This run uses the IHP SG13G2 PDK with a modified .lib file. The gates' delay, capacitance and power values were changed, so the results differ from those of the original IHP SG13G2. The other PDK files (.lef, .gds, wire RC) are unchanged.

--- config.mk ---
export PLATFORM = ihp-sg13g2
export DESIGN_NAME = sipo_register_param
export DESIGN_NICKNAME = d
export VERILOG_FILES = /design/src/rtl/sipo_register_param.sv
export SDC_FILE = /design/constraint.sdc
export NUM_CORES = 1
export LEC_CHECK = 0
export CAP_MARGIN = 40
export CORE_AREA = 22 22 85 88
export CTS_CLUSTER_SIZE = 6
export DETAILED_ROUTE_END_ITERATION = 10
export DIE_AREA = 0 0 107 110
export DONT_BUFFER_PORTS = 1
export HOLD_SLACK_MARGIN = 0.08
export LIB_FILES = /design/modified/sg13g2_stdcell_typ_1p20V_25C.lib
export PLACE_DENSITY_LB_ADDON = 0.15
export SYNTH_ARGS = -nofsm -noshare
export SYNTH_HDL_FRONTEND = slang
export SYNTH_SLANG_ARGS = --single-unit
export TNS_END_PERCENT = 30
--- constraint.sdc ---
create_clock -name clk -period 0.95 [get_ports clk]
set_input_delay 0.0475 -clock clk [delete_from_list [all_inputs] [get_ports clk]]
set_output_delay 0.0475 -clock clk [all_outputs]
set_load 0.005 [all_outputs]
--- src/rtl/sipo_register_param.sv ---
// sipo_register_param: serial-in / parallel-out receiver with a one-deep
// output holding register, consumer handshake and sticky error flags.
//
// Build option: define SIPO_PARITY_EN to append one parity bit after every
// data word (sense selected by PARITY_ODD). Without it the parity flag is
// tied low and no parity state exists.
//
// state  | meaning
// -------+-----------------------------------------------------------
// IDLE   | waiting for read; counter and shift register are zero
// SHIFT  | consuming data bits, one per clock with shift_en=1
// PARITY | (SIPO_PARITY_EN only) waiting for the trailing parity bit
module sipo_register_param #(
    parameter int WIDTH      = 8,
    parameter bit MSB_FIRST  = 1'b0,
    parameter bit PARITY_ODD = 1'b0
) (
    input  logic             clk,
    input  logic             reset_n,
    input  logic             data_in,
    input  logic             shift_en,
    input  logic             read,
    input  logic             clear,
    input  logic             ack,
    output logic [WIDTH-1:0] out,
    output logic             out_valid,
    output logic             busy,
    output logic             overrun,
    output logic             parity_err
);

    localparam int CW = $clog2(WIDTH + 1);
    localparam logic [CW-1:0] LAST_BIT = CW'(WIDTH - 1);
`ifdef SIPO_PARITY_EN
    localparam logic [CW-1:0] ALL_DATA = CW'(WIDTH);
`endif

`ifdef SIPO_PARITY_EN
    typedef enum logic [1:0] {
        ST_IDLE   = 2'd0,
        ST_SHIFT  = 2'd1,
        ST_PARITY = 2'd2
    } state_t;
`else
    typedef enum logic [1:0] {
        ST_IDLE  = 2'd0,
        ST_SHIFT = 2'd1
    } state_t;
`endif

    state_t           state;
    logic [CW-1:0]    cnt;
    logic [WIDTH-1:0] sr;
    logic [WIDTH-1:0] sr_next;

    // Shift register contents after taking data_in in the selected bit order.
    // LSB-first shifts toward bit 0 so the first bit ends up in out[0].
    always_comb begin
        sr_next = sr;
        if (MSB_FIRST)
            sr_next = {sr[WIDTH-2:0], data_in};
        else
            sr_next = {data_in, sr[WIDTH-1:1]};
    end

    assign busy = (state != ST_IDLE);

    // Receive FSM, bit counter, output register and sticky flags.
    always_ff @(posedge clk or negedge reset_n) begin
        if (!reset_n) begin
            state     <= ST_IDLE;
            cnt       <= '0;
            sr        <= '0;
            out       <= '0;
            out_valid <= 1'b0;
            overrun   <= 1'b0;
`ifdef SIPO_PARITY_EN
            parity_err <= 1'b0;
`endif
        end else if (clear) begin
            // clear wins over everything; the delivered word stays visible
            state   <= ST_IDLE;
            cnt     <= '0;
            sr      <= '0;
            overrun <= 1'b0;
`ifdef SIPO_PARITY_EN
            parity_err <= 1'b0;
`endif
        end else begin
            // A completion later in this block overrides this release,
            // which is how ack-with-completion keeps out_valid high.
            if (ack && out_valid)
                out_valid <= 1'b0;

            case (state)
                ST_IDLE: begin
                    if (read) begin
                        state <= ST_SHIFT;
                        cnt   <= '0;
                        sr    <= '0;
                    end
                end

                ST_SHIFT: begin
                    if (!read) begin
                        state <= ST_IDLE;
                        cnt   <= '0;
                        sr    <= '0;
                    end else if (shift_en) begin
                        sr <= sr_next;
                        if (cnt == LAST_BIT) begin
`ifdef SIPO_PARITY_EN
                            state <= ST_PARITY;
                            cnt   <= ALL_DATA;
`else
                            state     <= ST_IDLE;
                            cnt       <= '0;
                            sr        <= '0;
                            out       <= sr_next;
                            out_valid <= 1'b1;
                            if (out_valid && !ack)
                                overrun <= 1'b1;
`endif
                        end else begin
                            cnt <= cnt + 1'b1;
                        end
                    end
                end

`ifdef SIPO_PARITY_EN
                ST_PARITY: begin
                    if (!read) begin
                        state <= ST_IDLE;
                        cnt   <= '0;
                        sr    <= '0;
                    end else if (shift_en) begin
                        // data_in is the parity bit; the word is delivered
                        // whether or not it checks out
                        state     <= ST_IDLE;
                        cnt       <= '0;
                        sr        <= '0;
                        out       <= sr;
                        out_valid <= 1'b1;
                        if (out_valid && !ack)
                            overrun <= 1'b1;
                        if ((^sr ^ data_in) != PARITY_ODD)
                            parity_err <= 1'b1;
                    end
                end
`endif

                default: begin
                    state <= ST_IDLE;
                    cnt   <= '0;
                    sr    <= '0;
                end
            endcase
        end
    end

`ifndef SIPO_PARITY_EN
    // No parity bit is received in this build, so the flag is constant low;
    // the parity sense is folded in only so the parameter stays referenced.
    assign parity_err = PARITY_ODD & 1'b0;
`endif

endmodule

--- ihp-sg13g2_excerpts/config.mk ---
# From ihp-sg13g2/config.mk (excerpt)
# A value set with ?= is a default, which the design's own settings replace.
export DONT_USE_CELLS += \
sg13g2_lgcp_1 \
sg13g2_sighold \
sg13g2_slgcp_1 \
sg13g2_dfrbp_2
export CORE_MARGIN ?= 17.5
export PLACE_DENSITY ?= 0.65
export MIN_ROUTING_LAYER    ?= Metal2
export MAX_ROUTING_LAYER    ?= Metal5
--- ihp-sg13g2_excerpts/tech.lef ---
# From ihp-sg13g2/lef/sg13g2_tech.lef (excerpt)
LAYER Metal2
  TYPE ROUTING ;
  DIRECTION VERTICAL ;
  PITCH 0.48 ;
  WIDTH 0.20 ;
END Metal2
LAYER Metal3
  TYPE ROUTING ;
  DIRECTION HORIZONTAL ;
  PITCH 0.42 ;
  WIDTH 0.20 ;
END Metal3
LAYER Metal4
  TYPE ROUTING ;
  DIRECTION VERTICAL ;
  PITCH 0.48 ;
  WIDTH 0.20 ;
END Metal4
LAYER Metal5
  TYPE ROUTING ;
  DIRECTION HORIZONTAL ;
  PITCH 0.42 ;
  WIDTH 0.20 ;
END Metal5
# From ihp-sg13g2/lef/sg13g2_stdcell.lef (excerpt)
SITE CoreSite
  CLASS CORE ;
  SIZE 0.48 BY 3.78 ;
END CoreSite
--- ihp-sg13g2_excerpts/setRC.tcl ---
# From ihp-sg13g2/setRC.tcl (excerpt)
# kohm/um and pF/um, for estimates until the routed wires are extracted.
set_layer_rc -layer Metal2 -resistance 2.53519E-03 -capacitance 1.69121E-04
set_layer_rc -layer Metal3 -resistance 1.54329E-03 -capacitance 1.82832E-04
set_layer_rc -layer Metal4 -resistance 6.31424E-04 -capacitance 1.66454E-04
set_layer_rc -layer Metal5 -resistance 6.84051E-04 -capacitance 8.57431E-05
set_wire_rc -signal -resistance 2.07259E-03 -capacitance 1.73072E-04
set_wire_rc -clock -resistance 2.48603E-03 -capacitance 1.44812E-04
--- ihp-sg13g2_excerpts/modified/cells.lib ---
/* modified .lib: these are not the original PDK's values */
/* An excerpt, not the whole library; the values are the modified ones that the flow read. Cells:
   for some kinds of gate, the type with the most total area after synthesis of the first run. It
   also covers part of the worst setup path after layout of the first run. Some of that path's arcs
   have their delay table, with only the index points near the path's slews and loads. Of an arc's
   conditions, only those that set its delay on the path are kept. The other tables are samples, cut
   to their first index points. Other cells, attributes and tables are omitted. */
/* /design/modified/sg13g2_stdcell_typ_1p20V_25C.lib (modified) */
library (sg13g2_stdcell_typ_1p20V_25C) {
  delay_model : table_lookup;
  capacitive_load_unit (1,pf);
  leakage_power_unit : "1pW";
  time_unit : "1ns";
  voltage_unit : "1V";
  input_threshold_pct_fall : 50;
  input_threshold_pct_rise : 50;
  nom_voltage : 1.2;
  output_threshold_pct_fall : 50;
  output_threshold_pct_rise : 50;
  slew_lower_threshold_pct_fall : 20;
  slew_lower_threshold_pct_rise : 20;
  slew_upper_threshold_pct_fall : 80;
  slew_upper_threshold_pct_rise : 80;
  power_lut_template (POWER_7x7ds1) {
    variable_1 : input_transition_time;
    variable_2 : total_output_net_capacitance;
  }
  lu_table_template (TIMING_DELAY_7x7ds1) {
    variable_1 : input_net_transition;
    variable_2 : total_output_net_capacitance;
  }
  power_lut_template (passive_POWER_7x1ds1) {
    variable_1 : input_transition_time;
  }
  cell (sg13g2_a21o_1) {
    area : 12.7008;
    cell_leakage_power : 174.126;
    pin (X) {
      direction : "output";
      function : "((A1*A2)+B1)";
      max_capacitance : 0.3;
      timing () {
        related_pin : "A1";
        timing_sense : positive_unate;
        timing_type : combinational;
        cell_rise (TIMING_DELAY_7x7ds1) {
          index_1 ("0.0186, 0.0966, 0.174");
          index_2 ("0.001, 0.0234");
          values ( \
            "0.0549227, 0.102993", \
            "0.0793172, 0.127472", \
            "0.0966056, 0.145524" \
          );
        }
      }
    }
    pin (A1) {
      direction : "input";
      capacitance : 0.00361438;
    }
    pin (A2) {
      direction : "input";
      capacitance : 0.00373376;
    }
    pin (B1) {
      direction : "input";
      capacitance : 0.00350007;
    }
  }
  cell (sg13g2_and2_1) {
    area : 9.072;
    cell_leakage_power : 199.535;
    pin (X) {
      direction : "output";
      function : "(A*B)";
      max_capacitance : 0.3;
      timing () {
        related_pin : "A";
        timing_sense : positive_unate;
        timing_type : combinational;
        cell_rise (TIMING_DELAY_7x7ds1) {
          index_1 ("0.0186, 0.0966");
          index_2 ("0.001, 0.0234, 0.039");
          values ( \
            "0.0643086, 0.13103, 0.173421", \
            "0.0955326, 0.163198, 0.205516" \
          );
        }
      }
    }
    pin (A) {
      direction : "input";
      capacitance : 0.00310192;
    }
    pin (B) {
      direction : "input";
      capacitance : 0.00309407;
    }
  }
  cell (sg13g2_buf_8) {
    area : 23.5872;
    cell_leakage_power : 1184.5;
    pin (X) {
      direction : "output";
      function : "A";
      max_capacitance : 2.4;
      timing () {
        related_pin : "A";
        timing_sense : positive_unate;
        timing_type : combinational;
        cell_rise (TIMING_DELAY_7x7ds1) {
          index_1 ("0.0966, 0.174, 0.3294");
          index_2 ("0.001, 0.1872");
          values ( \
            "0.103046, 0.184465", \
            "0.130104, 0.213682", \
            "0.169228, 0.257716" \
          );
        }
      }
    }
    pin (A) {
      direction : "input";
      capacitance : 0.00890841;
    }
  }
  cell (sg13g2_dfrbpq_1) {
    area : 48.9888;
    cell_leakage_power : 903.613;
    pin (Q) {
      direction : "output";
      function : "IQ";
      max_capacitance : 0.3;
      timing () {
        related_pin : "CLK";
        timing_sense : non_unate;
        timing_type : rising_edge;
        cell_rise (TIMING_DELAY_7x7ds1) {
          index_1 ("0.0186, 0.0966, 0.174");
          index_2 ("0.001, 0.0234, 0.039");
          values ( \
            "0.201642, 0.285807, 0.341685", \
            "0.250109, 0.335016, 0.391043", \
            "0.283222, 0.367973, 0.423986" \
          );
        }
      }
    }
    pin (CLK) {
      direction : "input";
      capacitance : 0.00332362;
      internal_power () {
        rise_power (passive_POWER_7x1ds1) {
          index_1 ("0.0186, 0.0966, 0.174");
          values ( \
            "0.013698, 0.013219, 0.0132518" \
          );
        }
      }
    }
    pin (D) {
      direction : "input";
      capacitance : 0.00170354;
    }
    pin (RESET_B) {
      direction : "input";
      capacitance : 0.00610399;
    }
    ff (IQ,IQN) {
      clear : "RESET_B'";
      clocked_on : "CLK";
      next_state : "D";
    }
  }
  cell (sg13g2_dlygate4sd3_1) {
    area : 16.3296;
    pin (X) {
      direction : "output";
      function : "A";
      max_capacitance : 0.3;
      timing () {
        related_pin : "A";
        timing_sense : positive_unate;
        timing_type : combinational;
        cell_rise (TIMING_DELAY_7x7ds1) {
          index_1 ("0.0186, 0.0966");
          index_2 ("0.001, 0.0234, 0.039");
          values ( \
            "0.379556, 0.465251, 0.514578", \
            "0.424236, 0.509972, 0.55921" \
          );
        }
      }
    }
    pin (A) {
      direction : "input";
      capacitance : 0.00156182;
    }
  }
  cell (sg13g2_inv_1) {
    area : 5.4432;
    cell_leakage_power : 72.4537;
    pin (Y) {
      direction : "output";
      function : "!(A)";
      max_capacitance : 0.3;
      timing () {
        related_pin : "A";
        timing_sense : negative_unate;
        timing_type : combinational;
        cell_rise (TIMING_DELAY_7x7ds1) {
          index_1 ("0.0186, 0.0966, 0.174");
          index_2 ("0.001, 0.0234");
          values ( \
            "0.0228268, 0.0942356", \
            "0.0442151, 0.141391", \
            "0.0548998, 0.178743" \
          );
        }
      }
    }
    pin (A) {
      direction : "input";
      capacitance : 0.00324022;
    }
  }
  cell (sg13g2_mux2_1) {
    area : 18.144;
    cell_leakage_power : 591.214;
    pin (X) {
      direction : "output";
      function : "(!S*A0)+(S*A1)";
      max_capacitance : 0.3;
      timing () {
        related_pin : "S";
        timing_sense : negative_unate;
        timing_type : combinational;
        when : "(A0 * !A1)";
        cell_fall (TIMING_DELAY_7x7ds1) {
          index_1 ("0.0186, 0.0966");
          index_2 ("0.001, 0.0234");
          values ( \
            "0.153854, 0.227199", \
            "0.190911, 0.264177" \
          );
        }
      }
      internal_power () {
        related_pin : "S";
        rise_power (POWER_7x7ds1) {
          index_1 ("0.0186, 0.0966, 0.174");
          index_2 ("0.001, 0.0234");
          values ( \
            "0.0114367, 0.0119163", \
            "0.0113216, 0.0117769", \
            "0.0112823, 0.0116484" \
          );
        }
      }
    }
    pin (A0) {
      direction : "input";
      capacitance : 0.00389277;
    }
    pin (A1) {
      direction : "input";
      capacitance : 0.00403845;
    }
    pin (S) {
      direction : "input";
      capacitance : 0.00707043;
    }
  }
  cell (sg13g2_nand2_1) {
    area : 7.2576;
    cell_leakage_power : 157.616;
    pin (Y) {
      direction : "output";
      function : "!(A*B)";
      max_capacitance : 0.3;
      internal_power () {
        related_pin : "B";
        rise_power (POWER_7x7ds1) {
          index_1 ("0.0186, 0.0966");
          index_2 ("0.001, 0.0234");
          values ( \
            "0.00230178, 0.00247588", \
            "0.00212177, 0.00231524" \
          );
        }
      }
    }
    pin (A) {
      direction : "input";
      capacitance : 0.0032611;
    }
    pin (B) {
      direction : "input";
      capacitance : 0.00336528;
    }
  }
  cell (sg13g2_nand3_1) {
    area : 9.072;
    pin (Y) {
      direction : "output";
      function : "!(A*B*C)";
      max_capacitance : 0.3;
      timing () {
        related_pin : "A";
        timing_sense : negative_unate;
        timing_type : combinational;
        cell_fall (TIMING_DELAY_7x7ds1) {
          index_1 ("0.0186, 0.0966");
          index_2 ("0.001, 0.0234");
          values ( \
            "0.0434903, 0.178441", \
            "0.0687264, 0.21491" \
          );
        }
      }
    }
    pin (A) {
      direction : "input";
      capacitance : 0.00325414;
    }
    pin (B) {
      direction : "input";
      capacitance : 0.00340072;
    }
    pin (C) {
      direction : "input";
      capacitance : 0.00336646;
    }
  }
  cell (sg13g2_nor2_2) {
    area : 10.8864;
    pin (Y) {
      direction : "output";
      function : "!(A+B)";
      max_capacitance : 0.3;
      timing () {
        related_pin : "A";
        timing_sense : negative_unate;
        timing_type : combinational;
        cell_rise (TIMING_DELAY_7x7ds1) {
          index_1 ("0.0186, 0.0966, 0.174");
          index_2 ("0.001, 0.0234");
          values ( \
            "0.0445159, 0.120009", \
            "0.0708828, 0.154695", \
            "0.0842872, 0.181625" \
          );
        }
      }
    }
    pin (A) {
      direction : "input";
      capacitance : 0.00615152;
    }
    pin (B) {
      direction : "input";
      capacitance : 0.00594058;
    }
  }
  cell (sg13g2_nor2b_1) {
    area : 9.072;
    cell_leakage_power : 282.66;
    pin (Y) {
      direction : "output";
      function : "!(A+!B_N)";
      max_capacitance : 0.3;
    }
    pin (A) {
      direction : "input";
      capacitance : 0.00309889;
    }
    pin (B_N) {
      direction : "input";
      capacitance : 0.00240189;
    }
  }
  cell (sg13g2_nor2b_2) {
    area : 12.7008;
    pin (Y) {
      direction : "output";
      function : "!(A+!B_N)";
      max_capacitance : 0.6;
      timing () {
        related_pin : "B_N";
        timing_sense : positive_unate;
        timing_type : combinational;
        cell_rise (TIMING_DELAY_7x7ds1) {
          index_1 ("0.0186, 0.0966, 0.174");
          index_2 ("0.001, 0.0468");
          values ( \
            "0.0887697, 0.2418", \
            "0.13174, 0.284904", \
            "0.160268, 0.314328" \
          );
        }
      }
    }
    pin (A) {
      direction : "input";
      capacitance : 0.00601195;
    }
    pin (B_N) {
      direction : "input";
      capacitance : 0.0028413;
    }
  }
  cell (sg13g2_o21ai_1) {
    area : 9.072;
    cell_leakage_power : 246.948;
    pin (Y) {
      direction : "output";
      function : "!((A1+A2)*B1)";
      max_capacitance : 0.3;
      timing () {
        related_pin : "A1";
        timing_sense : negative_unate;
        timing_type : combinational;
        cell_rise (TIMING_DELAY_7x7ds1) {
          index_1 ("0.0186, 0.0966, 0.174");
          index_2 ("0.001, 0.0234, 0.039");
          values ( \
            "0.0568153, 0.190083, 0.281336", \
            "0.0810461, 0.217627, 0.309121", \
            "0.0968014, 0.2412, 0.333029" \
          );
        }
      }
    }
    pin (A1) {
      direction : "input";
      capacitance : 0.00343898;
    }
    pin (A2) {
      direction : "input";
      capacitance : 0.00340741;
    }
    pin (B1) {
      direction : "input";
      capacitance : 0.00327382;
    }
  }
  cell (sg13g2_or2_2) {
    area : 10.8864;
    cell_leakage_power : 309.339;
    pin (X) {
      direction : "output";
      function : "(A+B)";
      max_capacitance : 0.6;
      timing () {
        related_pin : "A";
        timing_sense : positive_unate;
        timing_type : combinational;
        cell_rise (TIMING_DELAY_7x7ds1) {
          index_1 ("0.0186, 0.0966");
          index_2 ("0.001, 0.0468, 0.078");
          values ( \
            "0.0692405, 0.143714, 0.189115", \
            "0.112447, 0.18772, 0.233102" \
          );
        }
      }
    }
    pin (A) {
      direction : "input";
      capacitance : 0.00334028;
    }
    pin (B) {
      direction : "input";
      capacitance : 0.00310574;
    }
  }
  cell (sg13g2_tielo) {
    area : 7.2576;
    cell_leakage_power : 69.9961;
    pin (L_LO) {
      direction : "output";
      function : "0";
    }
  }
  cell (sg13g2_xor2_1) {
    area : 14.5152;
    cell_leakage_power : 219.932;
    pin (X) {
      direction : "output";
      function : "(A^B)";
      max_capacitance : 0.3;
      timing () {
        related_pin : "A";
        timing_sense : non_unate;
        timing_type : combinational;
        cell_rise (TIMING_DELAY_7x7ds1) {
          index_1 ("0.0186, 0.0966, 0.174");
          index_2 ("0.001, 0.0234");
          values ( \
            "0.0540281, 0.175414", \
            "0.0803524, 0.205866", \
            "0.096462, 0.2315" \
          );
        }
      }
    }
    pin (A) {
      direction : "input";
      capacitance : 0.0063198;
    }
    pin (B) {
      direction : "input";
      capacitance : 0.00564917;
    }
  }
}
(results with the modified .lib)
; The excerpt's cells in the synthesized netlist of the first run
[synth_cells_by_type]
columns = cell_type, count, total_area_um2
row1 = dfrbpq_1, 22, 1077.8
row2 = mux2_1, 8, 145.2
row3 = nand2_1, 18, 130.6
row4 = o21ai_1, 13, 117.9
row5 = nor2b_1, 3, 27.2
row6 = a21o_1, 2, 25.4
row7 = buf_8, 1, 23.6
row8 = xor2_1, 1, 14.5
row9 = nor2b_2, 1, 12.7
row10 = inv_1, 2, 10.9
row11 = nor2_2, 1, 10.9
row12 = or2_2, 1, 10.9
row13 = and2_1, 1, 9.1
row14 = nand3_1, 1, 9.1
row15 = tielo, 1, 7.3
row16 = other types (6), 12, 117.9
row17 = all cells, 88, 1750.9

; Worst setup path after layout of the first run, arc by arc
; With extracted wires. A load is pins plus wire; the timer also models wire resistance, so a delay can differ from the table's value at that load.
[layout_launch]
path_type = input to register
port_arrival_ns = 0.0475
[layout_path_arcs]
columns = cell_type, arc, edge_in_out, wire_delay_in_ns, input_slew_ns, fanout, load_cap_pF, cell_delay_ns, out_arrival_ns
row1 = nor2b_2, B_N -> Y, rise -> rise, 0.0002, 0.0004, 1, 0.0043, 0.0897, 0.1374
row2 = dlygate4sd3_1, A -> X, rise -> rise, 0.0000, 0.0407, 2, 0.0087, 0.4215, 0.5590
row3 = nand3_1, A -> Y, rise -> fall, 0.0001, 0.0601, 2, 0.0123, 0.1280, 0.6870
row4 = nor2_2, A -> Y, fall -> rise, 0.0001, 0.1233, 2, 0.0151, 0.1310, 0.8182
row5 = buf_8, A -> X, rise -> rise, 0.0002, 0.0970, 7, 0.0560, 0.1268, 0.9451
row6 = mux2_1, S -> X, rise -> fall, 0.0010, 0.0466, 1, 0.0052, 0.1810, 1.1271
[layout_path_end]
arrival_ns = 1.1271
t_required_ns = 1.0345
slack_ns = -0.0926

(results with the modified .lib)
==> impl_results.html, run 1 <==
<table>
<tr><th>Metric</th><th>Value</th></tr>
<tr><th colspan="2">Outcome</th></tr>
<tr><td>Status</td><td>finished, violations left</td></tr>
<tr><td>Violated checks</td><td>negative hold slack, negative setup slack</td></tr>
<tr><th colspan="2">GRT</th></tr>
<tr><td>Via count of the first global-routing pass</td><td>approximately 730</td></tr>
<tr><td>Number of antenna violations at the first check in global routing</td><td>0</td></tr>
<tr><td>Global route total overflow</td><td>0</td></tr>
<tr><td>GRT Resource Usage Total</td><td>0.0378</td></tr>
<tr><td>Largest net degree at the start of global routing</td><td>23</td></tr>
<tr><td>Global-route wire length before repair</td><td>~4700 um</td></tr>
<tr><th colspan="2">Worst setup path</th></tr>
<tr><td>Worst-path maximum fanout</td><td>7</td></tr>
<tr><td>WP data required</td><td>approximately 1.0 ns</td></tr>
<tr><td>Worst Path Arrival</td><td>roughly 1.1 ns</td></tr>
<tr><td>Type of the worst setup path</td><td>primary input to register</td></tr>
<tr><td>Sort of element at the end of the critical path</td><td>register</td></tr>
<tr><td>Startpoint kind of the worst setup timing path</td><td>primary input</td></tr>
<tr><th colspan="2">Route</th></tr>
<tr><td>Detailed-routed wire length on Metal4</td><td>roughly 40 um</td></tr>
<tr><td>Total iterations of the first detailed-routing run</td><td>2</td></tr>
<tr><td>Detailed-route DRC error count</td><td>0</td></tr>
<tr><td>Residual antenna-violating net count after detailed routing</td><td>0</td></tr>
<tr><td>Count of routing violations after the opening detailed-route iteration</td><td>38</td></tr>
<tr><td>Metal3 layer wire length in the routed design</td><td>1180 um</td></tr>
<tr><td>Average vias per placed instance</td><td>around 5.8</td></tr>
<tr><td>Routed Metal2 length</td><td>between 1500 and 2000 um</td></tr>
<tr><td>Via total after detailed routing</td><td>692</td></tr>
<tr><td>Overall routed net length</td><td>around 2900 um</td></tr>
<tr><td>Average wire length per cell after detail routing</td><td>about 24 um</td></tr>
<tr><th colspan="2">Layout</th></tr>
<tr><td>Layout overhead on the synthesized area</td><td>21.2%</td></tr>
<tr><td>Final design instance area without fill</td><td>0.00212 mm^2</td></tr>
<tr><td>Commonest non-fill, non-tap cell in the layout</td><td>sg13g2_dfrbpq_1</td></tr>
<tr><td>Share of final-layout standard cells stronger than drive strength 1</td><td>0.202</td></tr>
<tr><td>Multi-input gate area</td><td>637 um^2</td></tr>
<tr><td>Seq. cell area</td><td>roughly 0.0011 mm^2</td></tr>
<tr><td>Total number of nets in the final design</td><td>125</td></tr>
<tr><td>Final cell count without fillers</td><td>roughly 120</td></tr>
<tr><td>Total of fill cells in the finished design</td><td>roughly 230</td></tr>
<tr><td>Number of antenna cells inserted</td><td>0</td></tr>
<tr><td>Most frequent cells in the layout</td><td>sg13g2_dfrbpq_1, sg13g2_nand2_1, sg13g2_o21ai_1, sg13g2_buf_1</td></tr>
<tr><th colspan="2">STA</th></tr>
<tr><td>Total Negative Setup Slacks</td><td>-1.09 ns</td></tr>
<tr><td>Number of endpoints with negative hold slack in the final report</td><td>22</td></tr>
<tr><td>Fraction of the cycle the final worst path needs</td><td>1.10</td></tr>
<tr><td>Slew at the pin closest to its max-slew limit</td><td>around 0.12 ns</td></tr>
<tr><td>Skew final</td><td>approximately 0.015 ns</td></tr>
<tr><td>Headroom to the max-slew limit</td><td>0.951</td></tr>
<tr><td>Number of max-fanout violations in the final report</td><td>0</td></tr>
<tr><td>Worst hold slack</td><td>-0.0677 ns</td></tr>
<tr><td>Final count of negative-setup-slack endpoints</td><td>20</td></tr>
<tr><td>Highest Clock Rate</td><td>about 0.96 GHz</td></tr>
<tr><td>Setup repair after global routing missed its margin</td><td>yes</td></tr>
<tr><td>Worst setup margin</td><td>-0.0926 ns</td></tr>
<tr><td>Minimum clock period after layout</td><td>between 1 and 1.5 ns</td></tr>
<tr><td>Final number of max-transition violations</td><td>0</td></tr>
<tr><th colspan="2">Die</th></tr>
<tr><td>I/O pin cnt</td><td>19</td></tr>
<tr><td>Floorplan row count</td><td>17</td></tr>
<tr><td>Starting utilization of the core area</td><td>0.433</td></tr>
<tr><td>Die height</td><td>roughly 110 um</td></tr>
<tr><td>Area of the placeable core</td><td>around 0.004 mm^2</td></tr>
<tr><td>DIE AREA</td><td>between 0.01 and 0.015 mm^2</td></tr>
<tr><td>Tapcells inserted</td><td>0</td></tr>
<tr><td>Die width</td><td>107 um</td></tr>
<tr><th colspan="2">Power</th></tr>
<tr><td>PnR Total Power</td><td>0.00198 W</td></tr>
<tr><td>Worst IR Drop VDD</td><td>slightly above 0.005 V</td></tr>
<tr><td>Power share of the combinational group</td><td>0.037</td></tr>
<tr><td>Net Sw Power</td><td>0.000249 W</td></tr>
<tr><td>Reported leakage power</td><td>~170 nW</td></tr>
<tr><td>Switching part of the total power</td><td>0.126</td></tr>
<tr><td>Fraction of power consumed by the clock network</td><td>0.186</td></tr>
<tr><td>Sequential power share</td><td>0.777</td></tr>
<tr><td>Power density of the placed cells</td><td>between 900 and 1000 mW/mm^2</td></tr>
<tr><td>Cell-internal power</td><td>approximately 0.0017 W</td></tr>
<tr><th colspan="2">CTS</th></tr>
<tr><td>Latest clock arrival within the worst-skew pair</td><td>~0.23 ns</td></tr>
<tr><td>Max clock buf depth</td><td>2</td></tr>
<tr><td>Clock Sink Count</td><td>22</td></tr>
<tr><td>Root Buffer</td><td>sg13g2_buf_2</td></tr>
<tr><td>H-tree Lvls</td><td>2</td></tr>
<tr><td>Number of buffers created by CTS</td><td>5</td></tr>
<tr><td>CTS clock-pin slew for the worst setup and hold paths</td><td>0.09 ns</td></tr>
<tr><td>CTS tree</td><td>done</td></tr>
<tr><th colspan="2">Min path</th></tr>
<tr><td>Hold WC Path Type</td><td>primary input to asynchronous set/reset pin</td></tr>
<tr><th colspan="2">Yosys</th></tr>
<tr><td>Area of the mapped netlist</td><td>~0.0018 mm^2</td></tr>
<tr><td>Mean instance size in the synthesized netlist</td><td>between 15 and 20 um^2</td></tr>
<tr><td>Total nets after synthesis</td><td>95</td></tr>
<tr><td>Cells after Synth</td><td>between 80 and 90</td></tr>
<tr><td>Count of unique library cells instantiated by Yosys</td><td>21</td></tr>
<tr><td>Flip-flop and latch count after synthesis</td><td>22</td></tr>
<tr><td>Synth Warn #</td><td>1</td></tr>
<tr><td>Most used DFF post-synth</td><td>sg13g2_dfrbpq_1</td></tr>
<tr><td>Share of synthesized area occupied by flip-flops and latches</td><td>0.616</td></tr>
<tr><th colspan="2">Placement</th></tr>
<tr><td>Detailed Place HPWL</td><td>2050 um</td></tr>
<tr><td>I/O Buffers</td><td>0</td></tr>
<tr><td>Post-placement cell count</td><td>slightly above 100</td></tr>
<tr><td>Routability Congestion</td><td>0.482</td></tr>
<tr><td>Placed standard-cell area</td><td>roughly 0.0019 mm^2</td></tr>
<tr><th colspan="2">Flow run</th></tr>
<tr><td>Max_cap viols</td><td>0</td></tr>
</table>
## synthesized netlist by cell type, types with 2 or more instances
| master | n | area [um^2] |
|---|---|---|
| sg13g2_nand3b_1 | 3 | 38.1 |
| sg13g2_nand2b_1 | 2 | 18.1 |
| sg13g2_nor2_1 | 2 | 14.5 |
| sg13g2_o21ai_1 | 13 | 118 |
| sg13g2_buf_1 | 2 | 14.5 |
| sg13g2_a21o_1 | 2 | 25.4 |
| sg13g2_dfrbpq_1 | 22 | 1080 |
| sg13g2_nor2b_1 | 3 | 27.2 |
| sg13g2_a21oi_1 | 2 | 18.1 |
| sg13g2_inv_1 | 2 | 10.9 |
| sg13g2_mux2_1 | 8 | 145 |
| sg13g2_nand2_1 | 18 | 131 |
## power groups by stage
stage	registers, W	logic (W)	clock network, W
floorplan	0.00158	0.0000257	0
global placement	0.00158	0.0000443	0
detailed placement	0.00158	0.0000450	0
CTS	0.00154	0.0000650	0.000378
global route	0.00154	0.0000781	0.000407
finish	0.00154	0.0000735	0.000368
## repair_timing
action / 4_1_cts / 5_1_grt
hold buffers: 6 / 1
endpoints found under the setup margin: 20 / 20
gates resized for setup: 1 / 4
setup buffers: 1 / 0
pin swaps: 1 / 3
hold endpoints to repair: 37 / 26
## critical path, cell delays in order
cell,delay [ns]
sg13g2_nor2b_2,0.09
sg13g2_dlygate4sd3_1,0.42
sg13g2_nand3_1,0.13
sg13g2_nor2_2,0.13
sg13g2_buf_8,0.13
sg13g2_mux2_1,0.18
## final cells by class
cell class	count	area share
clock buffers	6	0.0248
clock inverters	2	0.00513
inverters	2	0.00513
multi-input cells	60	0.300
flip-flops and latches	22	0.509
tie cells	1	0.00342
repair buffers	26	0.152
## cell families after synthesis
| family | count (synthesis) | synth area share |
|---|---|---|
| compound gates | 18 | 0.101 |
| flops | 22 | 0.616 |
| mux | 8 | 0.0829 |
| simple gates | 33 | 0.161 |
| other cells | 1 | 0.00415 |
| buf+inv | 5 | 0.0280 |
| xor+xnor | 1 | 0.00829 |
## per-layer routing
layer | vias up | GRT usage | share of wire
Metal1 | 373 | - | -
Metal2 | 315 | 0.0968 | 0.58
Metal4 | 0 | 0.00123 | 0.013
Metal5 | - | 0 | 0
Metal3 | 4 | 0.0576 | 0.41
## stage by stage
step	util	worst slack, ns
final	0.525	-0.0926
after global routing	0.525	-0.130
after CTS	0.516	-0.0752
after detailed placement	0.474	-0.0367
after global placement	0.474	-0.0285
after floorplan	-	-0.0111
## path summary, 6_finish.rpt
check	from	endpoint	slack [ns]	cells after the start
min reg2reg	sr[1]	sr[1]	0.37	2
max	read	out[5]	-0.09	6
max in group asynchronous	reset_n	sr[3]	0.97	0
max reg2reg	state[0]	out[5]	-0.08	4
min	reset_n	state[0]	-0.07	0
min in group clk	clear	cnt[1]	0.11	3
## state kept, by name, indices dropped and copies added (netlist names)
| name | count |
|---|---|
| overrun | 1 |
| cnt | 4 |
| out_valid | 1 |
| state | 1 |
| out | 8 |
| sr | 7 |
Note: power is estimated with default switching activity, not from simulation.
==> run 2: changes to the inputs <==
--- a/config.mk
+++ b/config.mk
@@ -7,13 +7,13 @@
 export LEC_CHECK = 0
 export CAP_MARGIN = 40
 export CORE_AREA = 22 22 85 88
+export CTS_BUF_LIST = sg13g2_buf_2 sg13g2_buf_4 sg13g2_buf_8
 export CTS_CLUSTER_SIZE = 6
 export DETAILED_ROUTE_END_ITERATION = 10
 export DIE_AREA = 0 0 107 110
 export DONT_BUFFER_PORTS = 1
 export HOLD_SLACK_MARGIN = 0.08
 export LIB_FILES = /design/modified/sg13g2_stdcell_typ_1p20V_25C.lib
-export PLACE_DENSITY_LB_ADDON = 0.15
 export SYNTH_ARGS = -nofsm -noshare
 export SYNTH_HDL_FRONTEND = slang
 export SYNTH_SLANG_ARGS = --single-unit
(results with the modified .lib)
==> run 2 against run 1 <==
  * The flow still finishes with violations (negative hold slack, negative setup slack)
  * Core utilization grew 0.090 points
  * Sequential cell count unchanged
  * Critical endpoint is now out[1]
  * Maximum frequency rose by 4.3%
  * Highest routed layer unchanged
  * Global-route usage shrank 0.28 points
  * Non-clock buffer count increased by 2
  * Worst setup slack better by 0.043 ns
==> impl_results.html, run 2 (same netlist as run 1, synthesis figures left out) <==
<table>
<tr><th>Metric</th><th>Value</th></tr>
<tr><th colspan="2">Outcome</th></tr>
<tr><td>Status</td><td>finished, violations left</td></tr>
<tr><td>Violated checks</td><td>negative hold slack, negative setup slack</td></tr>
<tr><th colspan="2">CTS</th></tr>
<tr><td>H-tree Lvls</td><td>2 (unchanged)</td></tr>
<tr><td>CTS clock-pin slew for the worst setup and hold paths</td><td>0.08 ns (about the same)</td></tr>
<tr><td>Number of buffers created by CTS</td><td>5 (unchanged)</td></tr>
<tr><td>Latest clock arrival within the worst-skew pair</td><td>0.22 ns (about the same)</td></tr>
<tr><td>Max clock buf depth</td><td>2 (unchanged)</td></tr>
<tr><td>Clock Sink Count</td><td>22 (unchanged)</td></tr>
<tr><td>Root Buffer</td><td>sg13g2_buf_2</td></tr>
<tr><td>CTS tree</td><td>done</td></tr>
<tr><th colspan="2">Worst setup path</th></tr>
<tr><td>Sort of element at the end of the critical path</td><td>register</td></tr>
<tr><td>Worst Path Arrival</td><td>1.08 ns (-0.05 ns)</td></tr>
<tr><td>Startpoint kind of the worst setup timing path</td><td>register</td></tr>
<tr><td>WP data required</td><td>1.03 ns (about the same)</td></tr>
<tr><td>Type of the worst setup path</td><td>register to register</td></tr>
<tr><td>Critical path, cell by cell</td><td>nor2b_2 -&gt; nand2_2 -&gt; nor2_2 -&gt; buf_8 -&gt; mux2_1</td></tr>
<tr><td>Register-to-Register Path Depth</td><td>5 (+1)</td></tr>
<tr><td>FF-to-FF Start</td><td>cnt[2]</td></tr>
<tr><td>Cell at the slowest stage of the critical path</td><td>sg13g2_dfrbpq_2</td></tr>
<tr><td>Launching element of the worst setup path</td><td>cnt[2]</td></tr>
<tr><td>Delay contributed by the slowest stage of the critical path</td><td>0.27 ns (-0.15 ns)</td></tr>
<tr><td>Worst-path maximum fanout</td><td>7 (unchanged)</td></tr>
<tr><th colspan="2">STA</th></tr>
<tr><td>Minimum clock period after layout</td><td>1.00 ns (-0.0427 ns)</td></tr>
<tr><td>Setup repair after global routing missed its margin</td><td>yes</td></tr>
<tr><td>Headroom to the max-slew limit</td><td>0.919 (-0.0323)</td></tr>
<tr><td>Slew at the pin closest to its max-slew limit</td><td>0.204 ns (+0.0810 ns)</td></tr>
<tr><td>Total Negative Setup Slacks</td><td>-0.728 ns (+0.359 ns)</td></tr>
<tr><td>Final count of negative-setup-slack endpoints</td><td>19 (-5.0%)</td></tr>
<tr><td>Worst hold slack</td><td>-0.0583 ns (+0.00942 ns)</td></tr>
<tr><td>Highest Clock Rate</td><td>1.00 GHz (+4.3%)</td></tr>
<tr><td>Worst setup margin</td><td>-0.0499 ns (+0.0427 ns)</td></tr>
<tr><td>Skew final</td><td>0.00854 ns (-0.00677 ns)</td></tr>
<tr><td>Number of endpoints with negative hold slack in the final report</td><td>22 (unchanged)</td></tr>
<tr><td>Number of max-fanout violations in the final report</td><td>0 (unchanged)</td></tr>
<tr><td>Fraction of the cycle the final worst path needs</td><td>1.05 (-0.0450)</td></tr>
<tr><td>Final number of max-transition violations</td><td>0 (unchanged)</td></tr>
<tr><th colspan="2">Power</th></tr>
<tr><td>Power share of the combinational group</td><td>0.036 (about the same)</td></tr>
<tr><td>Sequential power share</td><td>0.778 (about the same)</td></tr>
<tr><td>Switching part of the total power</td><td>0.121 (-0.00452)</td></tr>
<tr><td>PnR Total Power</td><td>0.00198 W (about the same)</td></tr>
<tr><td>Net Sw Power</td><td>0.000240 W (-3.6%)</td></tr>
<tr><td>Worst IR Drop VDD</td><td>0.00526 V (+4.4%)</td></tr>
<tr><td>Cell-internal power</td><td>0.00174 W (+0.54%)</td></tr>
<tr><td>Power density of the placed cells</td><td>932 mW/mm^2 (-0.15%)</td></tr>
<tr><td>Reported leakage power</td><td>177 nW (+1.8%)</td></tr>
<tr><td>Fraction of power consumed by the clock network</td><td>0.186 (about the same)</td></tr>
<tr><th colspan="2">Layout</th></tr>
<tr><td>Share of final-layout standard cells stronger than drive strength 1</td><td>0.231 (+0.0297)</td></tr>
<tr><td>Total number of nets in the final design</td><td>127 (+1.6%)</td></tr>
<tr><td>Most frequent cells in the layout</td><td>sg13g2_dfrbpq_1, sg13g2_buf_1, sg13g2_o21ai_1</td></tr>
<tr><td>Seq. cell area</td><td>0.00108 mm^2 (unchanged)</td></tr>
<tr><td>Layout overhead on the synthesized area</td><td>21.5%</td></tr>
<tr><td>Multi-input gate area</td><td>648 um^2 (+1.7%)</td></tr>
<tr><td>Top Registers</td><td>out: 8 flops, sr: 7 flops, cnt: 4 flops</td></tr>
<tr><td>Largest reg by FF count</td><td>out</td></tr>
<tr><td>Commonest non-fill, non-tap cell in the layout</td><td>sg13g2_dfrbpq_1</td></tr>
<tr><td>Post-layout utilization of the core</td><td>0.526 (+0.000899)</td></tr>
<tr><td>Max FFs per register</td><td>8 (unchanged)</td></tr>
<tr><td>Number of antenna cells inserted</td><td>0 (unchanged)</td></tr>
<tr><td>Total of fill cells in the finished design</td><td>218 (-6.4%)</td></tr>
<tr><th colspan="2">Die</th></tr>
<tr><td>Die width</td><td>107 um (unchanged)</td></tr>
<tr><td>DIE AREA</td><td>0.0118 mm^2 (unchanged)</td></tr>
<tr><td>I/O pin cnt</td><td>19 (unchanged)</td></tr>
<tr><td>Die height</td><td>110 um (unchanged)</td></tr>
<tr><td>Area of the placeable core</td><td>0.00404 mm^2 (unchanged)</td></tr>
<tr><td>Tapcells inserted</td><td>0 (unchanged)</td></tr>
<tr><td>Floorplan row count</td><td>17 (unchanged)</td></tr>
<tr><td>Starting utilization of the core area</td><td>0.433 (unchanged)</td></tr>
<tr><th colspan="2">Placement</th></tr>
<tr><td>I/O Buffers</td><td>0 (unchanged)</td></tr>
<tr><td>Worst slack at placement</td><td>-0.0493 ns (-0.0127 ns)</td></tr>
<tr><td>Routability Congestion</td><td>0.496 (+2.8%)</td></tr>
<tr><td>Detailed Place HPWL</td><td>2040 um (-0.23%)</td></tr>
<tr><th colspan="2">Route</th></tr>
<tr><td>Detailed-route DRC error count</td><td>0 (unchanged)</td></tr>
<tr><td>Average vias per placed instance</td><td>5.59 (-3.9%)</td></tr>
<tr><td>Total iterations of the first detailed-routing run</td><td>4 (+2)</td></tr>
<tr><td>Count of routing violations after the opening detailed-route iteration</td><td>21 (-45%)</td></tr>
<tr><td>Via total after detailed routing</td><td>676 (-2.3%)</td></tr>
<tr><td>Metal3 layer wire length in the routed design</td><td>1260 um (+6.2%)</td></tr>
<tr><td>Detailed-routed wire length on Metal4</td><td>39 um (unchanged)</td></tr>
<tr><td>Overall routed net length</td><td>2770 um (-4.7%)</td></tr>
<tr><td>Residual antenna-violating net count after detailed routing</td><td>0 (unchanged)</td></tr>
<tr><td>Average wire length per cell after detail routing</td><td>22.9 um (-6.3%)</td></tr>
<tr><td>Routed Metal2 length</td><td>1470 um (-12%)</td></tr>
<tr><th colspan="2">Flow run</th></tr>
<tr><td>Max_cap viols</td><td>0 (unchanged)</td></tr>
<tr><th colspan="2">GRT</th></tr>
<tr><td>GRT Resource Usage Total</td><td>0.0350 (-0.00279)</td></tr>
<tr><td>Global-route wire length before repair</td><td>4380 um (-6.2%)</td></tr>
<tr><td>Global route total overflow</td><td>0 (unchanged)</td></tr>
<tr><td>Largest net degree at the start of global routing</td><td>23 (unchanged)</td></tr>
<tr><td>Via count of the first global-routing pass</td><td>717 (-1.1%)</td></tr>
<tr><td>Number of antenna violations at the first check in global routing</td><td>0 (unchanged)</td></tr>
<tr><th colspan="2">Min path</th></tr>
<tr><td>Hold WC Path Type</td><td>primary input to asynchronous set/reset pin</td></tr>
</table>
[run 2: changes by cell type in the layout (fill, tap and decap cells not counted), sizes merged]
| cell | previous run | this run |
|---|---|---|
| dlygate4sd3 | 7 | 6 |
| buf | 25 | 28 |
[run 2: worst paths after layout]
check,slack (ns),endpoint
max,-0.05,out[1]
min,-0.06,state[0]
max reg2reg,-0.05,out[1]
min reg2reg,0.37,sr[1]
max in group asynchronous,0.97,out[1]
min in group clk,0.01,state[0]
[run 2: per-layer routing]
metal,up-vias,share of wire,GRT usage
Metal1,375,-,-
Metal2,291,0.53,0.0846
Metal3,10,0.45,0.0583
Metal4,0,0.014,0
Metal5,-,0,0
[run 2: area by class of cell]
type | count | area share
Clock inverter | 2 | 0.00512
Multi-Input combinational cell | 60 | 0.305
Sequential cell | 22 | 0.509
Clock buffer | 6 | 0.0256
Tie cell | 1 | 0.00341
Timing Repair Buffer | 28 | 0.148
Inverter | 2 | 0.00512
[run 2: what timing repair did]
item / CTS / global route
gates resized for setup: 7 / 4
hold buffers: 5 / 1
endpoints found under the setup margin: 17 / 20
setup buffers: 4 / 1
endpoints found under the hold margin: 36 / 34
pin swaps: 2 / 3
[run 2: worst max-delay path: cells and delay by family (launching register included)]
kind / cells / cell delay, ns
mux: 1 / 0.17
buf+inv: 1 / 0.12
simple gates: 3 / 0.30
flops: 1 / 0.27
[run 2: power by group through the flow]
| stage | Combinational (W) | Sequential, W | Clock (W) |
|---|---|---|---|
| 6_report | 0.0000721 | 0.00154 | 0.000368 |
| 4_1_cts | 0.0000648 | 0.00154 | 0.000383 |
| 3_3_place_gp | 0.0000412 | 0.00158 | 0 |
| 5_1_grt | 0.0000764 | 0.00154 | 0.000414 |
| 2_1_floorplan | 0.0000257 | 0.00158 | 0 |
| 3_5_place_dp | 0.0000419 | 0.00158 | 0 |
[run 2: metrics by stage]
step	instances	area, um^2
2_1_floorplan	88	1770
3_3_place_gp	102	1880
3_5_place_dp	102	1880
4_1_cts	119	2090
5_1_grt	121	2130
6_report	121	2130
